===== config.mk =====
export PLATFORM = ihp-sg13g2
export DESIGN_NAME = tdm_demux_8ch
export DESIGN_NICKNAME = d
export VERILOG_FILES = /design/src/rtl/tdm_pkg.sv /design/src/rtl/tdm_slot_counter.sv /design/src/rtl/tdm_demux_8ch.sv
export SDC_FILE = /design/constraint.sdc
export NUM_CORES = 1
export LEC_CHECK = 0
export BUFFER_PORTS_ARGS = -buffer_cell sg13g2_buf_2
export CORE_ASPECT_RATIO = 1.2
export CORE_MARGIN = 30
export CORE_UTILIZATION = 30
export DETAILED_ROUTE_END_ITERATION = 10
export GPL_ROUTABILITY_DRIVEN = 0
export GPL_TIMING_DRIVEN = 0
export PLACE_DENSITY = 0.53
export SLEW_MARGIN = 30
export SYNTH_ARGS = -nofsm -noshare
export SYNTH_HDL_FRONTEND = slang
export SYNTH_HIERARCHICAL = 1
export SYNTH_SLANG_ARGS = --single-unit

===== constraint.sdc =====
create_clock -name clk -period 3.2 [get_ports clk]
set_input_delay 0.32 -clock clk [delete_from_list [all_inputs] [get_ports clk]]
set_output_delay 0.32 -clock clk [all_outputs]
set_load 0.02 [all_outputs]

===== src/rtl/tdm_pkg.sv =====
// Shared definitions for the TDM link: frame geometry, receive FSM states
// and the frame word carried between the transmit sequencer and this demux.
package tdm_pkg;

    localparam int CHANNELS = 8;
    localparam int SLOT_W   = 3;
    localparam int BEAT_W   = 1;

    typedef enum logic {
        HUNT   = 1'b0,
        LOCKED = 1'b1
    } tdm_state_t;

    typedef logic [CHANNELS*BEAT_W-1:0] tdm_frame_t;

    // Slot index that closes a frame.
    function automatic logic [SLOT_W-1:0] last_slot();
        return SLOT_W'(CHANNELS - 1);
    endfunction

endpackage


===== src/rtl/tdm_slot_counter.sv =====
// Slot counter for the TDM link: free-running wrap on inc, with restart
// loads to slot 0 (resync lost) and slot 1 (sync beat already consumed).
module tdm_slot_counter
    import tdm_pkg::*;
(
    input  logic              clk,
    input  logic              rst,
    input  logic              inc,
    input  logic              load0,
    input  logic              load1,
    output logic [SLOT_W-1:0] sel,
    output logic              at_last
);

    // Loads take priority over increment; the natural binary wrap handles 7 -> 0.
    always_ff @(posedge clk or posedge rst) begin
        if (rst) begin
            sel <= '0;
        end else if (load0) begin
            sel <= '0;
        end else if (load1) begin
            sel <= SLOT_W'(1);
        end else if (inc) begin
            sel <= sel + 1'b1;
        end
    end

    assign at_last = (sel == last_slot());

endmodule


===== src/rtl/tdm_demux_8ch.sv =====
// Receive side of the 8-to-1 TDM link: steers serial beats into channel
// slots and publishes each complete frame in parallel.
module tdm_demux_8ch
    import tdm_pkg::*;
#(
    parameter int CHANNELS = 8,
    parameter int DATA_W   = 1
) (
    input  logic                       clk,
    input  logic                       rst,
    input  logic [DATA_W-1:0]          din,
    input  logic                       din_valid,
    input  logic                       frame_sync,
    output logic [CHANNELS*DATA_W-1:0] out,
    output logic                       frame_valid,
    output logic [2:0]                 sel,
    output logic                       locked,
    output logic                       sync_err
);

    // Interface: din_valid qualifies din and frame_sync in the same cycle;
    // there is no ready, so every valid beat is consumed on that edge.

    tdm_state_t state_q, state_d;

    logic [CHANNELS*DATA_W-1:0] stage_q;
    logic [CHANNELS*DATA_W-1:0] out_q, out_d;
    logic                       fv_q, fv_d;
    logic                       err_q, err_d;

    logic                       cnt_inc, cnt_load0, cnt_load1;
    logic [SLOT_W-1:0]          cnt_sel;
    logic                       cnt_last;

    logic                       wr_en;
    logic [SLOT_W-1:0]          wr_slot;

    tdm_slot_counter u_slot_counter (
        .clk     (clk),
        .rst     (rst),
        .inc     (cnt_inc),
        .load0   (cnt_load0),
        .load1   (cnt_load1),
        .sel     (cnt_sel),
        .at_last (cnt_last)
    );

    always_comb begin
        state_d   = state_q;
        cnt_inc   = 1'b0;
        cnt_load0 = 1'b0;
        cnt_load1 = 1'b0;
        wr_en     = 1'b0;
        wr_slot   = '0;
        out_d     = out_q;
        fv_d      = 1'b0;
        err_d     = 1'b0;

        if (din_valid) begin
            case (state_q)
                HUNT: begin
                    if (frame_sync) begin
                        wr_en     = 1'b1;
                        cnt_load1 = 1'b1;
                        state_d   = LOCKED;
                    end
                end
                LOCKED: begin
                    if (cnt_sel == '0) begin
                        if (frame_sync) begin
                            wr_en   = 1'b1;
                            cnt_inc = 1'b1;
                        end else begin
                            err_d     = 1'b1;
                            cnt_load0 = 1'b1;
                            state_d   = HUNT;
                        end
                    end else if (frame_sync) begin
                        // Early sync: abandon the partial frame and restart on this beat.
                        err_d     = 1'b1;
                        wr_en     = 1'b1;
                        cnt_load1 = 1'b1;
                    end else begin
                        wr_en   = 1'b1;
                        wr_slot = cnt_sel;
                        cnt_inc = 1'b1;
                        if (cnt_last) begin
                            out_d = stage_q;
                            out_d[(CHANNELS-1)*DATA_W +: DATA_W] = din;
                            fv_d  = 1'b1;
                        end
                    end
                end
                default: begin
                    cnt_load0 = 1'b1;
                    state_d   = HUNT;
                end
            endcase
        end
    end

    always_ff @(posedge clk or posedge rst) begin
        if (rst) begin
            state_q <= HUNT;
            stage_q <= '0;
            out_q   <= '0;
            fv_q    <= 1'b0;
            err_q   <= 1'b0;
        end else begin
            state_q <= state_d;
            out_q   <= out_d;
            fv_q    <= fv_d;
            err_q   <= err_d;
            if (wr_en) begin
                stage_q[int'(wr_slot)*DATA_W +: DATA_W] <= din;
            end
        end
    end

    assign out         = out_q;
    assign frame_valid = fv_q;
    assign sel         = cnt_sel;
    assign locked      = (state_q == LOCKED);
    assign sync_err    = err_q;

endmodule


## After elaboration in Yosys (flattened, before gate mapping)

Cells that the tools add are included.

- Add/subtract/negate cells: 1
- Order comparisons: 2
- Eq/ne operators: 1
- Mux-type cells: 32
- Bitwise gates (word level): 3
- Reductions and logical operators: 4

Operator list:

| cell | count |
|---|---|
| 2-to-1 mux 1 bit | 21 |
| 2-to-1 mux 3 bit | 7 |
| bitwise mux 8 bit | 1 |
| AND reduction 5 bit | 1 |
| < comparator 3 x 4 -> 1 bit, second input constant | 1 |
| one-hot mux 1 bit (2 select lines) | 2 |
| adder 3 x 1 -> 3 bit, second input constant | 1 |
| demux 1 bit (select 3 bit) | 1 |
| == test 3 bit, second input constant | 1 |
| >= comparator 3 x 1 -> 1 bit, second input constant | 1 |
| logical NOT 3 bit | 1 |
| NOT 1 bit | 3 |
| nonzero test 3 bit | 1 |
| logical AND 1 bit | 1 |

- Bits in registers: 22
- Input bits: 5
- Output and inout port bits: 14
- Logic and storage cells: 49

## Logic depth before layout (Yosys ltp)

Gate-level depths: netlist of the first run.

- Word-level depth: 9
- Mapped depth: 6
- Depth with buffers taken out: 6

## Modules after synthesis

Netlist of the first run, hierarchy kept.

By module, submodules not included:

| module | instances | cells an instance | area each (µm²) | sequential area each (µm²) |
|---|---|---|---|---|
| tdm_demux_8ch | 1 | 60 | 1422.5 | 881.8 |
| tdm_slot_counter | 1 | 14 | 264.9 | 147.0 |

## Worst setup path after synthesis of the first run

No wires, ideal clock.

- Kind: flip-flop to flip-flop
- From: register u_slot_counter.sel[0]
- To: register u_slot_counter.sel[2]
- Setup time: 0.127 ns
- Arrival: 1.047 ns
- Required time: 3.073 ns
- Path slack: 2.026 ns
- Stages on the path, launching flop included: 7
- Path buffers: 0
- Period minus slack after synthesis: 1.174 ns
- Path through: dfrbpq_1 -> nor3_2 -> xnor2_1 -> nor2b_1 -> nand3_1 -> xor2_1 -> nor3_2

- Elaborated cells between the ends (all ways): 15
- Those cells by class: add/sub (1); mux (12); reduce/logical (2)

RTL lines:

| what | line | RTL |
|---|---|---|
| from (decl) | tdm_slot_counter.sv:11 | `output logic [SLOT_W-1:0] sel,` |
| from (signal assigned) | tdm_slot_counter.sv:24 | `sel <= sel + 1'b1;` |
| logical NOT 3 bit | tdm_demux_8ch.sv:69 | `if (cnt_sel == '0) begin` |
| 2-to-1 mux 1 bit | tdm_demux_8ch.sv:69 |  |
| 2-to-1 mux 1 bit | tdm_demux_8ch.sv:60 | `case (state_q)` |
| 2-to-1 mux 1 bit | tdm_demux_8ch.sv:59 | `if (din_valid) begin` |
| named net cnt_inc | tdm_demux_8ch.sv:31 | `logic cnt_inc, cnt_load0, cnt_load1;` |
| nonzero test 3 bit (no line) | - |  |

The timed path passes the listed nets, and every way through them passes these cells. The select of a mux whose other input is x is not followed.
A chain may end at the register's enable or synchronous reset.

## Final worst setup path of the first run

Same ends and word-level chain as after synthesis.

==> flow_summary.json, run 1 <==
{
  "grt_use_total_pct": 2.31,
  "cts.sink_count": 21,
  "cts_setup_buffers": 0,
  "finClkSkew_ns": 0.00502,
  "final.setup.tns_ns": 0,
  "antenna_found_initial": 0,
  "grt_start_max_net_pins": 9,
  "crit_fanout": 8,
  "end_kind": "flop",
  "cp.required_ns": 3.26,
  "wl_per_cell_um": 26.5,
  "yosysSeqAreaShare_pct": 61.0,
  "die_w_um": 128,
  "numCtsBuffers": 5,
  "final_cells": 106,
  "synth_ff_type": "dfrbpq_1",
  "placementRows": 21,
  "worstPathArrival_ns": 1.43,
  "io_buffers": 18,
  "cts_buffer_depth": 2,
  "die_y_um": 142,
  "grt_pass1_wl_um": 4330,
  "period_share_pct": 42.8,
  "ys_warn_count": 4,
  "dp_hpwl_um": 2190,
  "routed_wl_um": 2810,
  "start_util_pct": 31.2,
  "cap_violations": 0,
  "drv_fanout": 0,
  "io_pins": 19,
  "finalCriticalPeriod_ns": 1.37,
  "hp-class": "flop to flop",
  "ir_drop_mv": 2.15,
  "netlist_top_cells_area": "dfrbpq_1 (61%), mux2_1 (16%), nor3_1 (3.2%)",
  "crit_type": "flop to flop",
  "vias": 592,
  "fin_nets": 110,
  "syn_inst": 74,
  "postRouteAntennaNets": 0,
  "rsz0062_at_grt": "false",
  "area_growth_pct": 17.5,
  "yosys.cell_types.count": 20,
  "status": "finished clean",
  "fmax_mhz": 731,
  "synth_nets": 79,
  "yosysMostFrequentCell": "dfrbpq_1",
  "synth_area_leader_cell": "dfrbpq_1",
  "root_buffer": "buf_4",
  "taps": 0,
  "path_clk_slew_ns": 0.05,
  "synthTopCellsByCount": "dfrbpq_1 (21), mux2_1 (15), inv_1 (6), nor3_1 (6), nand2_1 (4)",
  "cellLeakagePower_uw": 0.219,
  "tightest_slew_ns": 0.230,
  "start_kind": "flop",
  "clock_latency_ns": 0.19,
  "synth-seq-cells": 21,
  "placedCellCount": 98,
  "drv_slew": 0,
  "grt-ovfl-total": 0,
  "drive_gt1_share_pct": 26.4,
  "slew_headroom_pct": 90.8,
  "finalHoldViolations": 0,
  "viasPerCell": 5.58,
  "drc": 0,
  "netlist_area_um2": 1690,
  "powerDensity_nw_per_um2": 380,
  "cts-htree-levels": 2,
  "drt_iter0_drc": 13,
  "post_synth.cell_area_avg_um2": 22.8,
  "core_um2": 5410,
  "r2r_setup_slack_ns": 1.83,
  "cts_resized": 0,
  "grt_pass1_vias": 667,
  "first_pass_iters": 5,
  "ctsHoldBuffers": 0,
  "cts_tree": "built",
  "dieArea_um2": 18300,
  "num_antenna_cells": 0,
  "synth_top_area_share_pct": 61.0,
  "finalSetupViolations": 0
}
## cell type report
cell class	instances	area [um^2]
repair buffers	24	207
clock inverters	3	16.3
clock buffers	5	72.6
plain buffers	2	38.1
multi-input cells	45	588
inverters	6	32.7
flip-flops and latches	21	1030
fillers	366	3430
## final timing paths
| kind | startpoint | cells after the start | endpoint |
|---|---|---|---|
| max in group asynchronous | rst | 4 | out[5]$_DFFE_PP0P_ |
| max reg2reg | u_slot_counter/sel[0]$_DFFE_PP0P_ | 7 | u_slot_counter/sel[2]$_DFFE_PP0P_ |
| max | u_slot_counter/sel[0]$_DFFE_PP0P_ | 7 | u_slot_counter/sel[2]$_DFFE_PP0P_ |
| min in group asynchronous | rst | 2 | u_slot_counter/sel[0]$_DFFE_PP0P_ |
| min | out[6]$_DFFE_PP0P_ | 1 | out[6]$_DFFE_PP0P_ |
| min reg2reg | out[6]$_DFFE_PP0P_ | 1 | out[6]$_DFFE_PP0P_ |
## state kept, by name, summed over array words and instances, names as in the netlist
name                flops
stage_q                 7
out                     8
sync_err                1
locked                  1
frame_valid             1
u_slot_counter/sel      3
## per-layer routing
layer | GRT usage (%) | wire, um | vias to the layer above | share of wire (%)
Metal1 | - | - | 331 | -
Metal2 | 5.69 | 1530 | 256 | 55
Metal3 | 3.74 | 1260 | 5 | 45
Metal4 | 0 | 20 | 0 | 0.71
Metal5 | 0 | 0 | - | 0
## power by group
group          total, uW  switching, uW  internal [uW]
combinational        163           87.0           76.4
sequential           469           27.2            442
clock                120           59.7           60.4
total                753            174            579
## per-stage QoR
step	power, uW	hold slack (ns)	util [%]	setup WS [ns]	cell area (um^2)
2_1_floorplan	580	0.299	-	2.03	1690
3_3_place_gp	630	0.307	34.2	1.96	1850
3_5_place_dp	642	0.311	35.0	1.81	1890
4_1_cts	763	0.322	36.7	1.82	1980
5_1_grt	786	0.327	36.7	1.74	1980
6_report	753	0.318	36.7	1.83	1980
## critical path, stage by stage (launching register included)
cell,delay [ns]
dfrbpq_1,0.19
buf_1,0.15
nor3_2,0.21
xnor2_1,0.15
nor2b_1,0.20
nand3_1,0.13
xor2_1,0.13
nor3_2,0.08
## logic make-up (layout without fill, tap and decap cells)
family                 after synthesis  count (layout)  synth area share [%]
XOR/XNOR                             4               4                  3.44
AND/OR/NAND/NOR                     23              23                  13.7
multiplexers                        15              15                  16.1
AO/OA/AOI/OAI                        3               3                  1.61
buffers and inverters                8              40                  4.19
flip-flops                          21              21                  61.0
## placed cells by master (no fill, tap or decap), types with 3 or more instances in the layout
cell,synthesis,layout
dfrbpq_1,21,21
buf_2,0,18
mux2_1,15,15
inv_1,6,9
buf_4,1,6
nor3_1,6,6
buf_1,0,6
nand2_1,4,4
nor3_2,3,3
No activity file was read; power rests on OpenSTA's default activity.
==> run 2: changes to the inputs <==
Clock period 3.2 ns to 1.4 ns, I/O delays scaled along.
==> run 2 against run 1 <==
Net effect: combinational power is 140% higher; worst setup slack worse by 1.8 ns; register-to-register slack worse by 1.8 ns; via count is 2.0% higher; non-clock buffer count is 3 higher; critical path type unchanged; cell area is 1.1% higher; cell count is 2.8% higher; die area stayed put; power is 130% higher; first-iteration DRC count is 23% lower; wire length is 2.0% higher.
==> flow_summary.json, run 2 (synthesis gave the netlist of run 1 again) <==
{
  "finalSetupViolations": 0,
  "fmax_mhz": 738,
  "path_clk_slew_ns": 0.05,
  "placementRows": 21,
  "cts_buffer_depth": 2,
  "clock_latency_ns": 0.19,
  "r2r-end": "u_slot_counter/sel[2]$_DFFE_PP0P_",
  "core_um2": 5410,
  "grt_pass1_wl_um": 4330,
  "layout_commonest_cell": "dfrbpq_1",
  "end_kind": "flop",
  "crit_fanout": 8,
  "final_core_util_pct": 37.1,
  "r2r_setup_slack_ns": 0.05,
  "powerDensity_nw_per_um2": 869,
  "worstPathArrival_ns": 1.42,
  "drc": 0,
  "grt_use_total_pct": 2.31,
  "fin_nets": 113,
  "wl_metal2_um": 1580,
  "routed_wl_um": 2870,
  "ir_drop_mv": 4.95,
  "crit_end": "u_slot_counter/sel[2]$_DFFE_PP0P_",
  "finalCriticalPeriod_ns": 1.35,
  "start_kind": "flop",
  "io_pins": 19,
  "cellLeakagePower_uw": 0.219,
  "tightest_slew_ns": 0.224,
  "startpoint": "u_slot_counter/sel[0]$_DFFE_PP0P_",
  "slew_headroom_pct": 91.1,
  "mostFrequentLayoutCells": "dfrbpq_1 (21), buf_2 (18), mux2_1 (15)",
  "numCtsBuffers": 5,
  "postRouteAntennaNets": 0,
  "cap_violations": 0,
  "grt-ovfl-total": 0,
  "first_pass_iters": 6,
  "ctsHoldBuffers": 0,
  "wl_per_cell_um": 26.3,
  "fillers": 363,
  "num_antenna_cells": 0,
  "r2r_cells": 7,
  "cts_tree": "built",
  "power.total_uw": 1740,
  "io_buffers": 18,
  "placedCellCount": 98,
  "period_share_pct": 96.8,
  "finClkSkew_ns": 0.00439,
  "cts.sink_count": 21,
  "taps": 0,
  "final.setup.tns_ns": 0,
  "hp-class": "input pin to flop",
  "viasPerCell": 5.54,
  "antenna_found_initial": 0,
  "drive_gt1_share_pct": 25.7,
  "vias": 604,
  "root_buffer": "buf_4",
  "crit_type": "flop to flop",
  "area_growth_pct": 18.8,
  "layout_setup_ws_ns": 0.0451,
  "drt_iter0_drc": 10,
  "grt_pass1_vias": 667,
  "cts-htree-levels": 2,
  "final_cells": 109,
  "routed.top_layer": "Metal4",
  "finalHoldViolations": 0,
  "pre_cts_slack_ns": 0.0407,
  "r2r-start": "u_slot_counter/sel[0]$_DFFE_PP0P_",
  "drv_slew": 0,
  "status": "finished clean",
  "dp_hpwl_um": 2190,
  "largest_reg_flops": 8,
  "grt_start_max_net_pins": 9,
  "die_y_um": 142,
  "drv_fanout": 0,
  "die_w_um": 128,
  "dieArea_um2": 18300,
  "metal3_length_um": 1260,
  "cp.required_ns": 1.46,
  "start_util_pct": 31.2,
  "dr_wl_metal4_um": 26
}
## run 2: how the worst min path moves through the flow
stage,cells after the start,startpoint,slack (ns),endpoint
floorplan,2,din_valid,0.24,sync_err$_DFF_PP0_
detailed placement,1,out[6]$_DFFE_PP0P_,0.31,out[6]$_DFFE_PP0P_
finish,3,din_valid,0.16,sync_err$_DFF_PP0_
global route,3,din_valid,0.16,sync_err$_DFF_PP0_
CTS,3,din_valid,0.14,sync_err$_DFF_PP0_
global placement,1,out[4]$_DFFE_PP0P_,0.31,out[4]$_DFFE_PP0P_
## run 2: layer usage
| layer | GRT usage (%) | vias to the layer above |
|---|---|---|
| Metal5 | 0 | - |
| Metal4 | 0 | 0 |
| Metal3 | 3.74 | 7 |
| Metal2 | 5.69 | 260 |
| Metal1 | - | 337 |
## run 2: per-stage QoR
step | area, um^2 | hold WS, ns
after global placement | 1850 | 0.307
after detailed placement | 1890 | 0.311
final | 2000 | 0.160
after CTS | 1980 | 0.142
after global routing | 2000 | 0.158
after floorplan | 1690 | 0.242
## run 2: layout make-up
| type | count | area (um^2) | share of cell area [%] |
|---|---|---|---|
| Sequential cell | 21 | 1030 | 51.3 |
| Inverter | 6 | 32.7 | 1.63 |
| Multi-Input combinational cell | 45 | 588 | 29.3 |
| Timing Repair Buffer | 27 | 229 | 11.4 |
| Buffer | 2 | 38.1 | 1.90 |
| Clock buffer | 5 | 72.6 | 3.62 |
| Clock inverter | 3 | 16.3 | 0.814 |
## run 2: repair_timing
action / CTS / global route
endpoints found under the hold margin: 0 / 0
resized for setup: 0 / 0
setup buffers: 0 / 3
setup endpoints to repair: 0 / 2
## run 2: power by group
group          internal (uW)  switching [uW]  total, uW
Clock                    138             136        274
Sequential              1010            62.4       1070
Combinational            187             208        395
## run 2: worst max-delay path: stages, from the launching register on
cell	delay (ns)
dfrbpq_1	0.19
buf_1	0.16
nor3_2	0.18
xnor2_1	0.17
nor2b_1	0.20
nand3_1	0.13
xor2_1	0.13
nor3_2	0.07
==> run 3: changes to the inputs <==
Settings changed: BUFFER_PORTS_ARGS -buffer_cell sg13g2_buf_2 to not set, DONT_BUFFER_PORTS set to 1, PLACE_DENSITY 0.53 to 0.49.
==> run 3 against run 2 <==
Net effect: cell area decreased by 8.5%; critical path type unchanged; largest power group unchanged; global-route usage decreased by 0.14 points; sequential share of layout area increased by 4.8 points.
==> flow_summary.json, run 3 (synthesis gave the netlist of run 1 again) <==
{
  "ir_drop_mv": 4.81,
  "grt_use_total_pct": 2.17,
  "cts_buffer_depth": 2,
  "powerDensity_nw_per_um2": 913,
  "power.total_uw": 1670,
  "die_w_um": 128,
  "num_antenna_cells": 0,
  "finalHoldViolations": 0,
  "crit_fanout": 8,
  "ctsHoldBuffers": 0,
  "slew_headroom_pct": 89.7,
  "end_kind": "flop",
  "drt_iter0_drc": 19,
  "crit_top_cell": "nor3_2",
  "die_y_um": 142,
  "tightest_slew_ns": 0.258,
  "postRouteAntennaNets": 0,
  "cts-htree-levels": 2,
  "start_util_pct": 31.2,
  "taps": 0,
  "cp.required_ns": 1.46,
  "routed_wl_um": 2730,
  "final.setup.tns_ns": 0,
  "dp_hpwl_um": 2150,
  "period_share_pct": 90.5,
  "cellLeakagePower_uw": 0.228,
  "wl_per_cell_um": 30.7,
  "drc": 0,
  "cap_violations": 0,
  "finClkSkew_ns": 0.00448,
  "path_clk_slew_ns": 0.04,
  "crit_path_top_delay_cell": "dfrbpq_1",
  "io_pins": 19,
  "core_um2": 5410,
  "status": "finished clean",
  "dieArea_um2": 18300,
  "grt_start_max_net_pins": 10,
  "vias": 532,
  "clock_latency_ns": 0.19,
  "hp-class": "input pin to flop",
  "root_buffer": "buf_4",
  "rsz0062_at_grt": "false",
  "path_cells": "buf_2 -> nor3_2 -> xnor2_1 -> nor2b_2 -> nand3_1 -> xor2_1 -> nor3_2",
  "numCtsBuffers": 5,
  "drive_gt1_share_pct": 14.6,
  "antenna_found_initial": 0,
  "final_core_util_pct": 33.9,
  "layout_commonest_cell": "dfrbpq_1",
  "grt_pass1_wl_um": 3960,
  "grt-ovfl-total": 0,
  "finalSetupViolations": 0,
  "placementRows": 21,
  "cts_tree": "built",
  "area_growth_pct": 8.71,
  "largest_reg_flops": 8,
  "crit_type": "flop to flop",
  "mostFrequentLayoutCells": "dfrbpq_1 (21), mux2_1 (15), inv_1 (9)",
  "drv_slew": 0,
  "start_kind": "flop",
  "worstPathArrival_ns": 1.32,
  "io_buffers": 0,
  "finalCriticalPeriod_ns": 1.27,
  "cp_top_family": "simple AND/OR/NAND/NOR gates",
  "first_pass_iters": 3,
  "cts.sink_count": 21,
  "fillers": 357,
  "viasPerCell": 5.98,
  "grt_pass1_vias": 582,
  "fmax_mhz": 789,
  "crit_buf_inv": 1,
  "drv_fanout": 0,
  "critPathMaxStageDelay_ns": 0.24,
  "fin_nets": 93
}
run 3: layer usage:
layer   vias to the layer above  track usage [%]  wire length (um)  share of wire [%]
Metal2                      231             4.67              1320                 48
Metal1                      299                -                 -                  -
Metal3                        2             4.04              1400                 51
Metal5                        -                0                 0                  0
Metal4                        0                0                 8               0.29
run 3: timing repair:
action                     in CTS  in global routing
setup endpoints to repair       2                  2
gates resized for setup         1                  2
pin swaps                       1                  0
setup buffers                   2                  0
run 3: where the power goes:
group | internal (uW) | total, uW | switching [uW]
logic | 146 | 264 | 118
clock network | 138 | 269 | 131
registers | 1010 | 1140 | 130
total | 1300 | 1670 | 378
run 3: layout make-up:
| cell class | count | area [um^2] | share of cell area [%] |
|---|---|---|---|
| Buffer | 2 | 38.1 | 2.08 |
| Clock buffer | 5 | 72.6 | 3.96 |
| Clock inverter | 3 | 16.3 | 0.890 |
| Inverter | 6 | 32.7 | 1.78 |
| Multi-Input combinational cell | 45 | 591 | 32.2 |
| Sequential cell | 21 | 1030 | 56.1 |
| Timing Repair Buffer | 7 | 54.4 | 2.97 |
run 3: worst paths after layout:
kind	cells past startpoint	slack, ns	from	end
worst max-delay path	7	0.13	u_slot_counter/sel[0]$_DFFE_PP0P_	u_slot_counter/sel[2]$_DFFE_PP0P_
worst min-delay path	2	0.07	din_valid	sync_err$_DFF_PP0_
worst max register to register	7	0.13	u_slot_counter/sel[0]$_DFFE_PP0P_	u_slot_counter/sel[2]$_DFFE_PP0P_
worst min register to register	1	0.32	stage_q[3]$_DFFE_PP0P_	out[3]$_DFFE_PP0P_
max in group asynchronous	3	0.87	rst	out[5]$_DFFE_PP0P_
min in group asynchronous	1	0.13	rst	u_slot_counter/sel[2]$_DFFE_PP0P_
run 3: per-stage QoR:
step                instance area [um^2]  cells  setup slack (ns)  hold slack (ns)
floorplan                           1690     74             0.226            0.242
global placement                    1690     74            0.0880            0.253
detailed placement                  1720     79           -0.0515            0.256
CTS                                 1830     89            0.0229           0.0519
global route                        1830     89            0.0119           0.0646
finish                              1830     89             0.133           0.0663
run 3: worst reg2reg max path, stage delays in order (launching register included):
cell	delay (ns)
dfrbpq_1	0.24
buf_2	0.15
nor3_2	0.12
xnor2_1	0.13
nor2b_2	0.17
nand3_1	0.11
xor2_1	0.13
nor3_2	0.08
